### config.mk
export PLATFORM = ihp-sg13g2
export DESIGN_NAME = riscv_dbus_master
export DESIGN_NICKNAME = d
export VERILOG_FILES = /design/src/rtl/riscv_dbus_master.sv
export SDC_FILE = /design/constraint.sdc
export NUM_CORES = 1
export LEC_CHECK = 0
export BUFFER_PORTS_ARGS = -buffer_cell sg13g2_buf_2
export CAP_MARGIN = 25
export CORE_ASPECT_RATIO = 0.5
export CORE_UTILIZATION = 52
export DETAILED_ROUTE_END_ITERATION = 12
export PLACE_DENSITY = 0.79
export SYNTH_ARGS = -nofsm -noshare
export SYNTH_HDL_FRONTEND = slang
export SYNTH_SLANG_ARGS = --single-unit
### constraint.sdc
create_clock -name clk -period 1.4 [get_ports clk]
set_input_delay 0.07 -clock clk [delete_from_list [all_inputs] [get_ports clk]]
set_output_delay 0.07 -clock clk [all_outputs]
set_load 0.1 [all_outputs]
### src/rtl/riscv_dbus_master.sv
// riscv_dbus_master
// Memory-stage data-bus master. Converts the M-stage load/store into a
// request/grant/response bus transaction, stalls the pipeline until the
// access completes, formats byte/half/word lanes and reports misaligned
// or illegal accesses and bus timeouts.

module riscv_dbus_master #(
    parameter int unsigned BUS_TIMEOUT = 255
) (
    input  logic        clk,
    input  logic        rst_n,
    // M-stage side
    input  logic        i_mem_req,
    input  logic        i_mem_we,
    input  logic [2:0]  i_mem_funct3,
    input  logic [31:0] i_mem_addr,
    input  logic [31:0] i_mem_wdata,
    output logic        o_bus_stallM,
    output logic [31:0] o_load_data,
    output logic        o_mem_exc,
    output logic        o_bus_err,
    // Data bus side
    output logic        o_bus_req,
    output logic        o_bus_we,
    output logic [31:0] o_bus_addr,
    output logic [3:0]  o_bus_be,
    output logic [31:0] o_bus_wdata,
    input  logic        i_bus_gnt,
    input  logic        i_bus_rvalid,
    input  logic [31:0] i_bus_rdata
);

    localparam logic [1:0] S_IDLE = 2'd0;
    localparam logic [1:0] S_ADDR = 2'd1;
    localparam logic [1:0] S_DATA = 2'd2;

    // Last counter value before the access is abandoned.
    localparam logic [15:0] CNT_LAST = 16'(BUS_TIMEOUT - 1);

    logic [1:0]  state_q, state_d;
    logic [15:0] cnt_q, cnt_d;

    // Request fields captured when the access is issued.
    logic        we_q;
    logic [3:0]  be_q;
    logic [29:0] waddr_q;
    logic [31:0] wdata_q;
    logic [2:0]  funct3_q;
    logic [1:0]  off_q;

    logic        fault;
    logic        misaligned;
    logic        illegal_f3;
    logic [3:0]  be_new;
    logic [31:0] wdata_new;
    logic        issue;
    logic        in_bus;
    logic        rsp;
    logic        timeout;
    logic        complete;
    logic [31:0] lane;
    logic [31:0] load_ext;

    // Decode alignment and funct3 legality of the incoming access.
    always_comb begin
        // NOTE: every signal written here gets a default first so no latch is inferred.
        misaligned = 1'b0;
        illegal_f3 = 1'b0;
        case (i_mem_funct3)
            3'b000, 3'b100: misaligned = 1'b0;
            3'b001, 3'b101: misaligned = i_mem_addr[0];
            3'b010:         misaligned = |i_mem_addr[1:0];
            default:        illegal_f3 = 1'b1;
        endcase
    end

    assign fault = misaligned | illegal_f3;

    // Build byte enables and lane-replicated write data for the new access.
    always_comb begin
        be_new    = 4'b1111;
        wdata_new = i_mem_wdata;
        case (i_mem_funct3[1:0])
            2'b00: begin
                be_new    = 4'b0001 << i_mem_addr[1:0];
                wdata_new = {4{i_mem_wdata[7:0]}};
            end
            2'b01: begin
                be_new    = 4'b0011 << {i_mem_addr[1], 1'b0};
                wdata_new = {2{i_mem_wdata[15:0]}};
            end
            default: begin
                be_new    = 4'b1111;
                wdata_new = i_mem_wdata;
            end
        endcase
    end

    assign issue    = (state_q == S_IDLE) & i_mem_req & ~fault;
    assign in_bus   = (state_q == S_ADDR) | (state_q == S_DATA);
    assign rsp      = (state_q == S_DATA) & i_bus_rvalid;
    assign timeout  = in_bus & (cnt_q == CNT_LAST) & ~rsp;
    assign complete = rsp | timeout;

    // Next-state and timeout-counter logic.
    always_comb begin
        state_d = state_q;
        cnt_d   = cnt_q;
        case (state_q)
            S_IDLE: begin
                if (issue) begin
                    state_d = S_ADDR;
                    cnt_d   = 16'd0;
                end
            end
            S_ADDR: begin
                cnt_d = cnt_q + 16'd1;
                if (timeout) begin
                    state_d = S_IDLE;
                end else if (i_bus_gnt) begin
                    state_d = S_DATA;
                end
            end
            S_DATA: begin
                cnt_d = cnt_q + 16'd1;
                if (complete) begin
                    state_d = S_IDLE;
                end
            end
            default: state_d = S_IDLE;
        endcase
    end

    // State, counter and request-field registers with synchronous reset.
    always_ff @(posedge clk) begin
        // NOTE: sequential state uses non-blocking assignments so every register samples pre-edge values.
        if (!rst_n) begin
            state_q  <= S_IDLE;
            cnt_q    <= 16'd0;
            we_q     <= 1'b0;
            be_q     <= 4'b0000;
            waddr_q  <= 30'd0;
            wdata_q  <= 32'd0;
            funct3_q <= 3'b000;
            off_q    <= 2'b00;
        end else begin
            state_q <= state_d;
            cnt_q   <= cnt_d;
            if (issue) begin
                we_q     <= i_mem_we;
                be_q     <= be_new;
                waddr_q  <= i_mem_addr[31:2];
                wdata_q  <= wdata_new;
                funct3_q <= i_mem_funct3;
                off_q    <= i_mem_addr[1:0];
            end
        end
    end

    // Shift the addressed lane down and extend it according to the load type.
    always_comb begin
        lane = i_bus_rdata >> {off_q, 3'b000};
        case (funct3_q)
            3'b000:  load_ext = {{24{lane[7]}}, lane[7:0]};
            3'b001:  load_ext = {{16{lane[15]}}, lane[15:0]};
            3'b100:  load_ext = {24'd0, lane[7:0]};
            3'b101:  load_ext = {16'd0, lane[15:0]};
            default: load_ext = lane;
        endcase
    end

    assign o_load_data  = rsp ? load_ext : 32'd0;
    assign o_bus_stallM = i_mem_req & ~fault & ~complete;
    assign o_mem_exc    = i_mem_req & fault;
    assign o_bus_err    = timeout;

    assign o_bus_req    = (state_q == S_ADDR);
    assign o_bus_we     = we_q;
    assign o_bus_addr   = {waddr_q, 2'b00};
    assign o_bus_be     = be_q;
    assign o_bus_wdata  = wdata_q;

endmodule

==> results of run 1 <==
==> report_power, final <==
group	internal, mW	switching [mW]
combinational	0.452	0.861
sequential	3.63	0.0511
clock	1.72	0.855
total	5.80	1.77
==> metal layers <==
metal	GRT usage	vias to the layer above	wire [um]
Metal3	0.165	347	10500
Metal2	0.346	2872	16100
Metal1	-	2892	-
Metal4	0.0214	10	2730
Metal5	0	-	36
==> cell type report <==
cell class	count	area, um2
repair buffers	336	4360
inverters	10	54.4
fillers	661	3180
clock inverters	6	32.7
tie cells	92	668
multi-input cells	479	4690
flip-flops and latches	90	4420
clock buffers	17	749
==> cell families (layout without fill, tap and decap cells) <==
logic type / after synthesis / after routing / share of synthesized area
XOR/XNOR: 7 / 7 / 0.0106
multiplexers: 41 / 41 / 0.0794
other: 2 / 92 / 0.00151
AO/OA/AOI/OAI: 131 / 131 / 0.126
flip-flops: 90 / 90 / 0.459
AND/OR/NAND/NOR: 300 / 300 / 0.253
buffers and inverters: 64 / 369 / 0.0708
==> state kept, by name, summed over array words and instances, names as in the netlist <==
register / cells
cnt_q: 16
funct3_q: 3
o_bus_be: 4
o_bus_wdata: 32
o_bus_we: 1
off_q: 2
state_q: 2
waddr_q: 30
==> how the worst min path moves through the flow <==
stage	from	slack, ns	endpoint	depth (start not counted)
after global routing	i_bus_rvalid	0.02	state_q[1]$_SDFFE_PN0P_	4
final	i_mem_wdata[2]	0.03	o_bus_wdata[2]$_SDFFE_PN0P_	3
after CTS	i_mem_funct3[0]	0.002	funct3_q[0]$_SDFFE_PN0P_	3
after floorplan	rst_n	0.16	cnt_q[9]$_SDFFE_PN0P_	2
after detailed placement	i_mem_addr[3]	0.24	waddr_q[1]$_SDFFE_PN0P_	3
after global placement	i_mem_addr[4]	0.24	waddr_q[2]$_SDFFE_PN0P_	3
==> placed cells by master (no fill, tap or decap), types with 2 or more instances in the layout <==
cell type        n
nand3b_1         2
dfrbpq_2         4
nor2b_1          7
nand2b_1         6
dfrbpq_1        86
and2_1          11
tielo            2
or2_1            3
inv_1           16
nor3_2          10
o21ai_1         26
nor2_1          67
nand2_1        134
a21oi_2         17
nand3_1          6
a22oi_1          9
buf_4            7
tiehi           90
xnor2_1          5
a21oi_1         78
buf_8           13
nor2b_2          2
or4_1            2
and2_2           8
mux2_1          40
xor2_1           2
nand4_1          4
and3_1           2
nor3_1          27
buf_2          188
nand2_2          3
buf_16          41
dlygate4sd3_1   42
buf_1           62
and4_1           2
==> worst max-delay path: stages, from the launching register on <==
cell and delay (ns):
dfrbpq_2 0.22, nor2b_2 0.14, a22oi_1 0.11, o21ai_1 0.14, nand2_2 0.14, buf_8 0.12, a21oi_2 0.12, buf_16 0.12
==> repair_timing <==
| action | 4_1_cts | 5_1_grt |
|---|---|---|
| setup endpoints to repair | 33 | 37 |
| hold buffers | 42 | 0 |
| setup buffers | 6 | 5 |
| pin swaps | 4 | 7 |
| hold endpoints to repair | 43 | 0 |
| cloned | 0 | 0 |
| resized for setup | 22 | 18 |
==> stage by stage <==
step	area (um2)	total power, mW
after global placement	13200	4.84
after floorplan	10400	4.52
after global routing	15000	7.76
after CTS	14800	7.49
after detailed placement	13200	4.86
final	15000	7.57
==> results.py, run 1 <==
metrics = {
    "grt": {
        "antenna_found_initial": 0,
        "overall_track_demand_over_capacity_in_global_routing": 0.127,
        "via_count_of_the_first_global_routing_pass": 5972,
        "grt-ovfl-total": 0,
        "first_pass_grt_wire_length_mm": 43.6,
        "grt_start_max_net_pins": 17,
    },
    "timing": {
        "worstMarginPinSlew_ns": 0.331,
        "final_hold_fails": 0,
        "fanout_violations": 1,
        "achievable_frequency_ghz": 0.672,
        "rsz0062_at_grt": "true",
        "final.period_utilization": 1.06,
        "slew-limit-headroom": 0.868,
        "final-max-slew-violation-count": 0,
        "post-route-min-period_ns": 1.49,
        "fin_worst_hold_slack_ns": 0.0310,
        "tns_ns": -1.25,
        "report.final.setup_viol": 24,
        "layout_setup_ws_ns": -0.0887,
        "clock-skew-final_ns": 0.00365,
    },
    "finish": {
        "share_of_layout_cells_above_drive_strength_1": 0.286,
        "antennaDiodeCount": 0,
        "nNetsFinal": 1131,
        "final-instance-count-excl-fill": 1030,
        "synthToLayoutAreaGrowth_pct": 55.6,
        "finalCoreUtilization": 0.825,
    },
    "die": {
        "initial_utilization": 0.530,
        "overall_die_area_mm2": 0.0298,
        "well_tap_count": 0,
        "core.rowCount": 25,
        "placeableCoreArea_mm2": 0.0181,
        "dieWidth_um": 227,
        "dieHeight_um": 131,
        "ioPinCount": 210,
    },
    "outcome": {
        "violations": "fanout limit, setup timing",
        "status": "finished with violations",
    },
    "clock_network": {
        "total_number_of_clock_tree_sinks": 90,
        "htree_levels": 4,
        "cts_buffers": 17,
        "clockRootBuffer": "buf_8",
        "clk_pin_slew_ns": 0.03,
        "cts-root-to-sink-buffers": 2,
        "tritoncts": "done",
        "clkLatencyLatePin_ns": 0.29,
    },
    "yosys": {
        "synth.yosys.warnings": 1,
        "synth_top_area_share": 0.459,
        "ys_types": 37,
        "post_synth_inst_count": 635,
        "netlist.top_cell.by_area": "dfrbpq_1",
        "post-synth-top-count-cell": "nand2_1",
        "postSynthRegisterBits": 90,
        "synthTopCellsByCount": "nand2_1, a21oi_1, dfrbpq_1",
        "mappedNetlistArea_mm2": 0.00962,
        "synth.top_cells.by_area": "dfrbpq_1, nand2_1, a21oi_1",
        "postSynthAreaPerCell_um2": 15.1,
        "synth_ff_type": "dfrbpq_1",
        "synth_sequential_area_ratio": 0.459,
    },
    "placed_design": {
        "port-buffer-count": 207,
        "dp_worst_setup_slack_ns": 0.0860,
        "dp_hpwl_mm": 20.6,
        "gp_routability_congestion": 0.528,
        "inst_count_dp": 954,
    },
    "critical_path": {
        "crit_path_dat_ns": 1.42,
        "critical_path_class": "register to primary output",
        "crit_path_start_kind": "register",
        "cp-endpoint": "o_load_data[30]",
        "cp_max_fo": 7,
        "regToRegStartpoint": "state_q[1]$_SDFFE_PN0P_",
        "crit_path_end_kind": "primary output",
        "rr_worst_depth": 6,
        "critPathLaunch": "off_q[1]$_SDFFE_PN0P_",
        "reg2reg_setup_slack_ns": 0.14,
        "worstPathRequired_ns": 1.33,
        "reg2reg_to": "waddr_q[10]$_SDFFE_PN0P_",
    },
    "route": {
        "vias_per_cell": 5.94,
        "detailedRoute.firstPassIterationCount": 5,
        "drc": 0,
        "route.detailed.wl_per_inst_um": 28.6,
        "initialDrtViolationCount": 646,
        "routed_wl_mm": 29.4,
        "ant_nets": 0,
        "dr_total_vias": 6121,
    },
    "power": {
        "leakagePower_nw": 351,
        "max_vdd_drop_v": 0.00404,
        "power_per_cell_area_mw_per_mm2": 506,
    },
    "hold_path": {
        "min-delay-path-class": "input pin to register",
    },
    "flow_run": {
        "cap_violations": 0,
    },
}
Note: power is estimated with default switching activity, not from simulation.
==> run 2: changes to the inputs <==
CORE_ASPECT_RATIO = 1.2   (was 0.5)
==> results.py, run 2 (synthesis gave the netlist of run 1 again) <==
metrics = {
    "outcome": {
        "status": "finished with violations",
        "violations": "fanout limit",
    },
    "die": {
        "well_tap_count": 0,
        "initial_utilization": 0.527,
        "ioPinCount": 210,
        "placeableCoreArea_mm2": 0.0183,
        "dieHeight_um": 184,
        "dieWidth_um": 159,
        "overall_die_area_mm2": 0.0293,
        "core.rowCount": 39,
    },
    "placed_design": {
        "placedInstanceArea_mm2": 0.0131,
        "gp_routability_congestion": 0.621,
        "port-buffer-count": 207,
        "dp_hpwl_mm": 21.7,
    },
    "power": {
        "power_per_cell_area_mw_per_mm2": 503,
        "leakagePower_nw": 364,
        "total_power_mw": 7.45,
        "max_vdd_drop_v": 0.0120,
    },
    "critical_path": {
        "crit_path_start_kind": "register",
        "critPathLaunch": "off_q[0]$_SDFFE_PN0P_",
        "regToRegStartpoint": "state_q[1]$_SDFFE_PN0P_",
        "crit_path_dat_ns": 1.33,
        "critical_path_class": "register to primary output",
        "worstPathRequired_ns": 1.33,
        "cp_max_fo": 8,
        "crit_path_end_kind": "primary output",
    },
    "clock_network": {
        "cts_buffers": 17,
        "clk_pin_slew_ns": 0.03,
        "total_number_of_clock_tree_sinks": 90,
        "tritoncts": "done",
        "clkLatencyLatePin_ns": 0.29,
        "clockRootBuffer": "buf_8",
        "htree_levels": 4,
        "cts-root-to-sink-buffers": 2,
    },
    "route": {
        "route.detailed.wl_per_inst_um": 26.6,
        "route.metal4.wl_mm": 1.49,
        "dr_total_vias": 5763,
        "routed-wl-metal3_mm": 11.0,
        "detailedRoute.firstPassIterationCount": 4,
        "initialDrtViolationCount": 452,
        "drc": 0,
        "ant_nets": 0,
        "routed_wl_mm": 27.3,
        "wl_metal2_mm": 14.8,
        "vias_per_cell": 5.62,
    },
    "timing": {
        "rsz0062_at_grt": "true",
        "achievable_frequency_ghz": 0.715,
        "slew-limit-headroom": 0.854,
        "worstMarginPinSlew_ns": 0.365,
        "final_hold_fails": 0,
        "final-max-slew-violation-count": 0,
        "post-route-min-period_ns": 1.40,
        "clock-skew-final_ns": 0.00374,
        "report.final.setup_viol": 0,
        "fanout_violations": 1,
        "final.period_utilization": 0.999,
    },
    "finish": {
        "flip_flop_count_of_the_largest_register_after_layout": 32,
        "layout.cells.most_common_list": "buf_2, nand2_1, tiehi, dfrbpq_1, a21oi_1",
        "finalCoreUtilization": 0.812,
        "synthToLayoutAreaGrowth_pct": 54.2,
        "finish.instance_area_mm2": 0.0148,
        "multi_input_area_mm2": 0.00468,
        "final_common_cell": "buf_2",
        "register_area_mm2": 0.00441,
        "share_of_layout_cells_above_drive_strength_1": 0.280,
        "nNetsFinal": 1127,
        "antennaDiodeCount": 0,
        "filler_cell_count": 683,
    },
    "grt": {
        "overall_track_demand_over_capacity_in_global_routing": 0.124,
        "grt-ovfl-total": 0,
        "first_pass_grt_wire_length_mm": 41.2,
        "via_count_of_the_first_global_routing_pass": 5700,
        "grt_start_max_net_pins": 17,
        "antenna_found_initial": 0,
    },
    "hold_path": {
        "min-delay-path-class": "input pin to register",
        "hp-start": "i_mem_wdata[0]",
    },
    "flow_run": {
        "cap_violations": 0,
    },
}
-- run 2: per-stage QoR --
step                      std cells  setup TNS (ns)  hold WS (ns)  setup slack (ns)
after global placement          949               0         0.240             0.160
after floorplan                 725          -0.531         0.157            -0.312
final                          1026               0        0.0224           0.00196
after detailed placement        950          -0.115         0.239           -0.0486
after CTS                      1025        -0.00683      0.000594          -0.00683
after global routing           1026          -0.966        0.0217           -0.0689
-- run 2: final timing paths --
kind / cells after the start / to / slack [ns]
max: 7 / o_load_data[25] / 0.002
min: 3 / o_bus_wdata[0]$_SDFFE_PN0P_ / 0.02
max reg2reg: 7 / waddr_q[18]$_SDFFE_PN0P_ / 0.12
min reg2reg: 2 / o_bus_wdata[1]$_SDFFE_PN0P_ / 0.30
-- run 2: layout make-up --
cell class              count  share of cell area
inverters                  10             0.00367
tie cells                  92              0.0450
clock inverters             6             0.00220
repair buffers            332               0.285
flip-flops and latches     90               0.298
clock buffers              17              0.0505
multi-input cells         479               0.316
-- run 2: per-layer routing --
layer	share of wire	global-route usage	vias up
Metal1	-	-	2886
Metal2	0.54	0.332	2642
Metal4	0.055	0.00784	4
Metal5	0.00048	0	-
Metal3	0.40	0.177	231
-- run 2: worst max-delay path: stages, from the launching register on --
cell,delay (ns)
dfrbpq_2,0.21
mux2_1,0.15
a22oi_1,0.10
o21ai_1,0.13
nand2_2,0.10
buf_8,0.12
a21oi_2,0.11
buf_16,0.12
-- run 2: what timing repair did --
action / CTS / global route
gates resized for setup: 16 / 16
hold buffers: 44 / 0
pin swaps: 8 / 5
setup endpoints to repair: 33 / 35
setup buffers: 8 / 1
endpoints found under the hold margin: 44 / 0
-- run 2: report_power, final --
part / internal [mW] / switching [mW]
combinational: 0.432 / 0.844
clock: 1.72 / 0.779
sequential: 3.63 / 0.0464
==> run 3: changes to the inputs <==
CORE_MARGIN = 30   (was default)
PLACE_DENSITY = default   (was 0.79)
PLACE_DENSITY_LB_ADDON = 0.12   (was default)
==> results.py, run 3 (synthesis gave the netlist of run 1 again) <==
metrics = {
    "clock_network": {
        "clkLatencyLatePin_ns": 0.30,
        "clockRootBuffer": "buf_8",
        "tritoncts": "done",
        "total_number_of_clock_tree_sinks": 90,
        "cts-root-to-sink-buffers": 2,
        "clk_pin_slew_ns": 0.03,
        "cts_buffers": 17,
        "htree_levels": 4,
    },
    "timing": {
        "clock-skew-final_ns": 0.00975,
        "post-route-min-period_ns": 1.43,
        "achievable_frequency_ghz": 0.698,
        "final_hold_fails": 0,
        "report.final.setup_viol": 16,
        "final.period_utilization": 1.02,
        "worstMarginPinSlew_ns": 0.406,
        "layout_setup_ws_ns": -0.0322,
        "fin_worst_hold_slack_ns": 0.0278,
        "fanout_violations": 1,
        "slew-limit-headroom": 0.838,
        "rsz0062_at_grt": "true",
        "final-max-slew-violation-count": 0,
    },
    "route": {
        "wl_metal2_mm": 16.1,
        "vias_per_cell": 5.61,
        "ant_nets": 0,
        "routed-wl-metal3_mm": 12.2,
        "drc": 0,
        "dr_total_vias": 5791,
        "routed_wl_mm": 29.6,
        "route.detailed.wl_per_inst_um": 28.7,
        "initialDrtViolationCount": 510,
        "detailedRoute.firstPassIterationCount": 4,
        "route.metal4.wl_mm": 1.24,
        "top_layer": "Metal5",
    },
    "critical_path": {
        "crit_path_cell_trace": "mux2_1, a22oi_1, o21ai_1, nand2_2, buf_8, a21oi_2, buf_16",
        "worst_path_dominant_cell_family": "compound AO/OA/AOI/OAI gates",
        "reg2reg_to": "waddr_q[25]$_SDFFE_PN0P_",
        "reg2reg_setup_slack_ns": 0.13,
        "slowest_stage": "dfrbpq_2",
        "maximum_cell_stage_delay_along_the_critical_path_ns": 0.21,
        "crit_path_dat_ns": 1.36,
        "critical_path_class": "register to primary output",
        "worstPathRequired_ns": 1.33,
        "regToRegStartpoint": "state_q[1]$_SDFFE_PN0P_",
        "cp_max_fo": 8,
        "rr_worst_depth": 7,
        "crit_path_start_kind": "register",
        "crit_path_end_kind": "primary output",
        "timing.critical_path.buf_inv": 2,
    },
    "power": {
        "seqPwrFrac": 0.492,
        "power_per_cell_area_mw_per_mm2": 498,
        "internal_power_mw": 5.79,
        "sw_frac_of_total": 0.224,
        "power.share.combinational": 0.172,
        "total_power_mw": 7.47,
        "switchingPower_mw": 1.68,
        "clock_power_share": 0.335,
        "leakagePower_nw": 356,
        "max_vdd_drop_v": 0.0144,
    },
    "placed_design": {
        "placedInstanceArea_mm2": 0.0131,
        "gp_routability_congestion": 0.604,
        "dp_worst_setup_slack_ns": -0.0435,
        "port-buffer-count": 207,
        "dp_hpwl_mm": 23.7,
    },
    "finish": {
        "final_common_cell": "buf_2",
        "share_of_layout_cells_above_drive_strength_1": 0.285,
        "finish.instance_area_mm2": 0.0150,
        "flip_flop_count_of_the_largest_register_after_layout": 32,
        "layout.cells.most_common_list": "buf_2, nand2_1, tiehi, dfrbpq_1, a21oi_1",
        "nNetsFinal": 1134,
        "antennaDiodeCount": 0,
        "synthToLayoutAreaGrowth_pct": 56.1,
    },
    "die": {
        "well_tap_count": 0,
        "dieWidth_um": 184,
        "ioPinCount": 210,
        "placeableCoreArea_mm2": 0.0183,
        "initial_utilization": 0.527,
        "core.rowCount": 39,
        "dieHeight_um": 209,
        "overall_die_area_mm2": 0.0385,
    },
    "grt": {
        "antenna_found_initial": 0,
        "grt_start_max_net_pins": 17,
        "via_count_of_the_first_global_routing_pass": 5763,
        "overall_track_demand_over_capacity_in_global_routing": 0.100,
        "grt-ovfl-total": 0,
        "first_pass_grt_wire_length_mm": 43.2,
    },
    "hold_path": {
        "hold_path_depth": 3,
        "hp-start": "i_mem_funct3[0]",
        "min-delay-path-class": "input pin to register",
        "holdPathEnd": "funct3_q[0]$_SDFFE_PN0P_",
    },
    "flow_run": {
        "cap_violations": 0,
    },
    "outcome": {
        "status": "finished with violations",
        "violations": "fanout limit, setup timing",
    },
}
[run 3: worst max-delay path by stage]
stage | startpoint | to | cells after the start
6_report | off_q[0]$_SDFFE_PN0P_ | o_load_data[28] | 7
5_1_grt | off_q[0]$_SDFFE_PN0P_ | o_load_data[26] | 7
4_1_cts | off_q[0]$_SDFFE_PN0P_ | o_load_data[19] | 7
3_5_place_dp | i_mem_addr[1] | waddr_q[27]$_SDFFE_PN0P_ | 9
3_3_place_gp | i_mem_addr[1] | waddr_q[16]$_SDFFE_PN0P_ | 8
2_1_floorplan | state_q[1]$_SDFFE_PN0P_ | o_bus_stallM | 5
[run 3: tightest hold or removal path: cells and delay by family]
family          cells  cell delay (ns)
simple gates        1             0.05
buf+inv             1             0.11
compound gates      1             0.05
[run 3: what timing repair did]
item                                    in CTS  in global routing
endpoints found under the hold margin       45                  0
setup buffers                                6                  5
pin swaps                                    5                 13
resized for setup                           18                 36
endpoints found under the setup margin      34                 34
hold buffers                                45                  0
[run 3: layer usage]
layer   track usage  up-vias
Metal1            -     2899
Metal2        0.261     2700
Metal5            0        -
Metal4      0.00540        2
Metal3        0.147      190
[run 3: layout make-up]
| type | instances | area [um2] |
|---|---|---|
| inverter | 10 | 54.4 |
| fill | 680 | 3250 |
| timing repair buffer | 339 | 4390 |
| clock buffer | 17 | 749 |
| multi-input combinational | 479 | 4700 |
| sequential | 90 | 4410 |
| tie | 92 | 668 |
| clock inverter | 6 | 32.7 |
[run 3: power groups by stage]
stage | Clock (mW) | Sequential, mW | Combinational [mW]
CTS | 2.53 | 3.68 | 1.24
floorplan | 0 | 4.04 | 0.482
finish | 2.51 | 3.68 | 1.29
global placement | 0 | 3.70 | 1.13
detailed placement | 0 | 3.71 | 1.15
global route | 2.62 | 3.68 | 1.37
[run 3: metrics by stage]
stage / std cells / TNS (ns) / utilization
5_1_grt: 1033 / -2.15 / 0.822
4_1_cts: 1028 / -0.551 / 0.810
3_3_place_gp: 953 / 0 / 0.720
6_report: 1033 / -0.296 / 0.822
3_5_place_dp: 954 / -0.204 / 0.720
2_1_floorplan: 725 / -0.531 / -
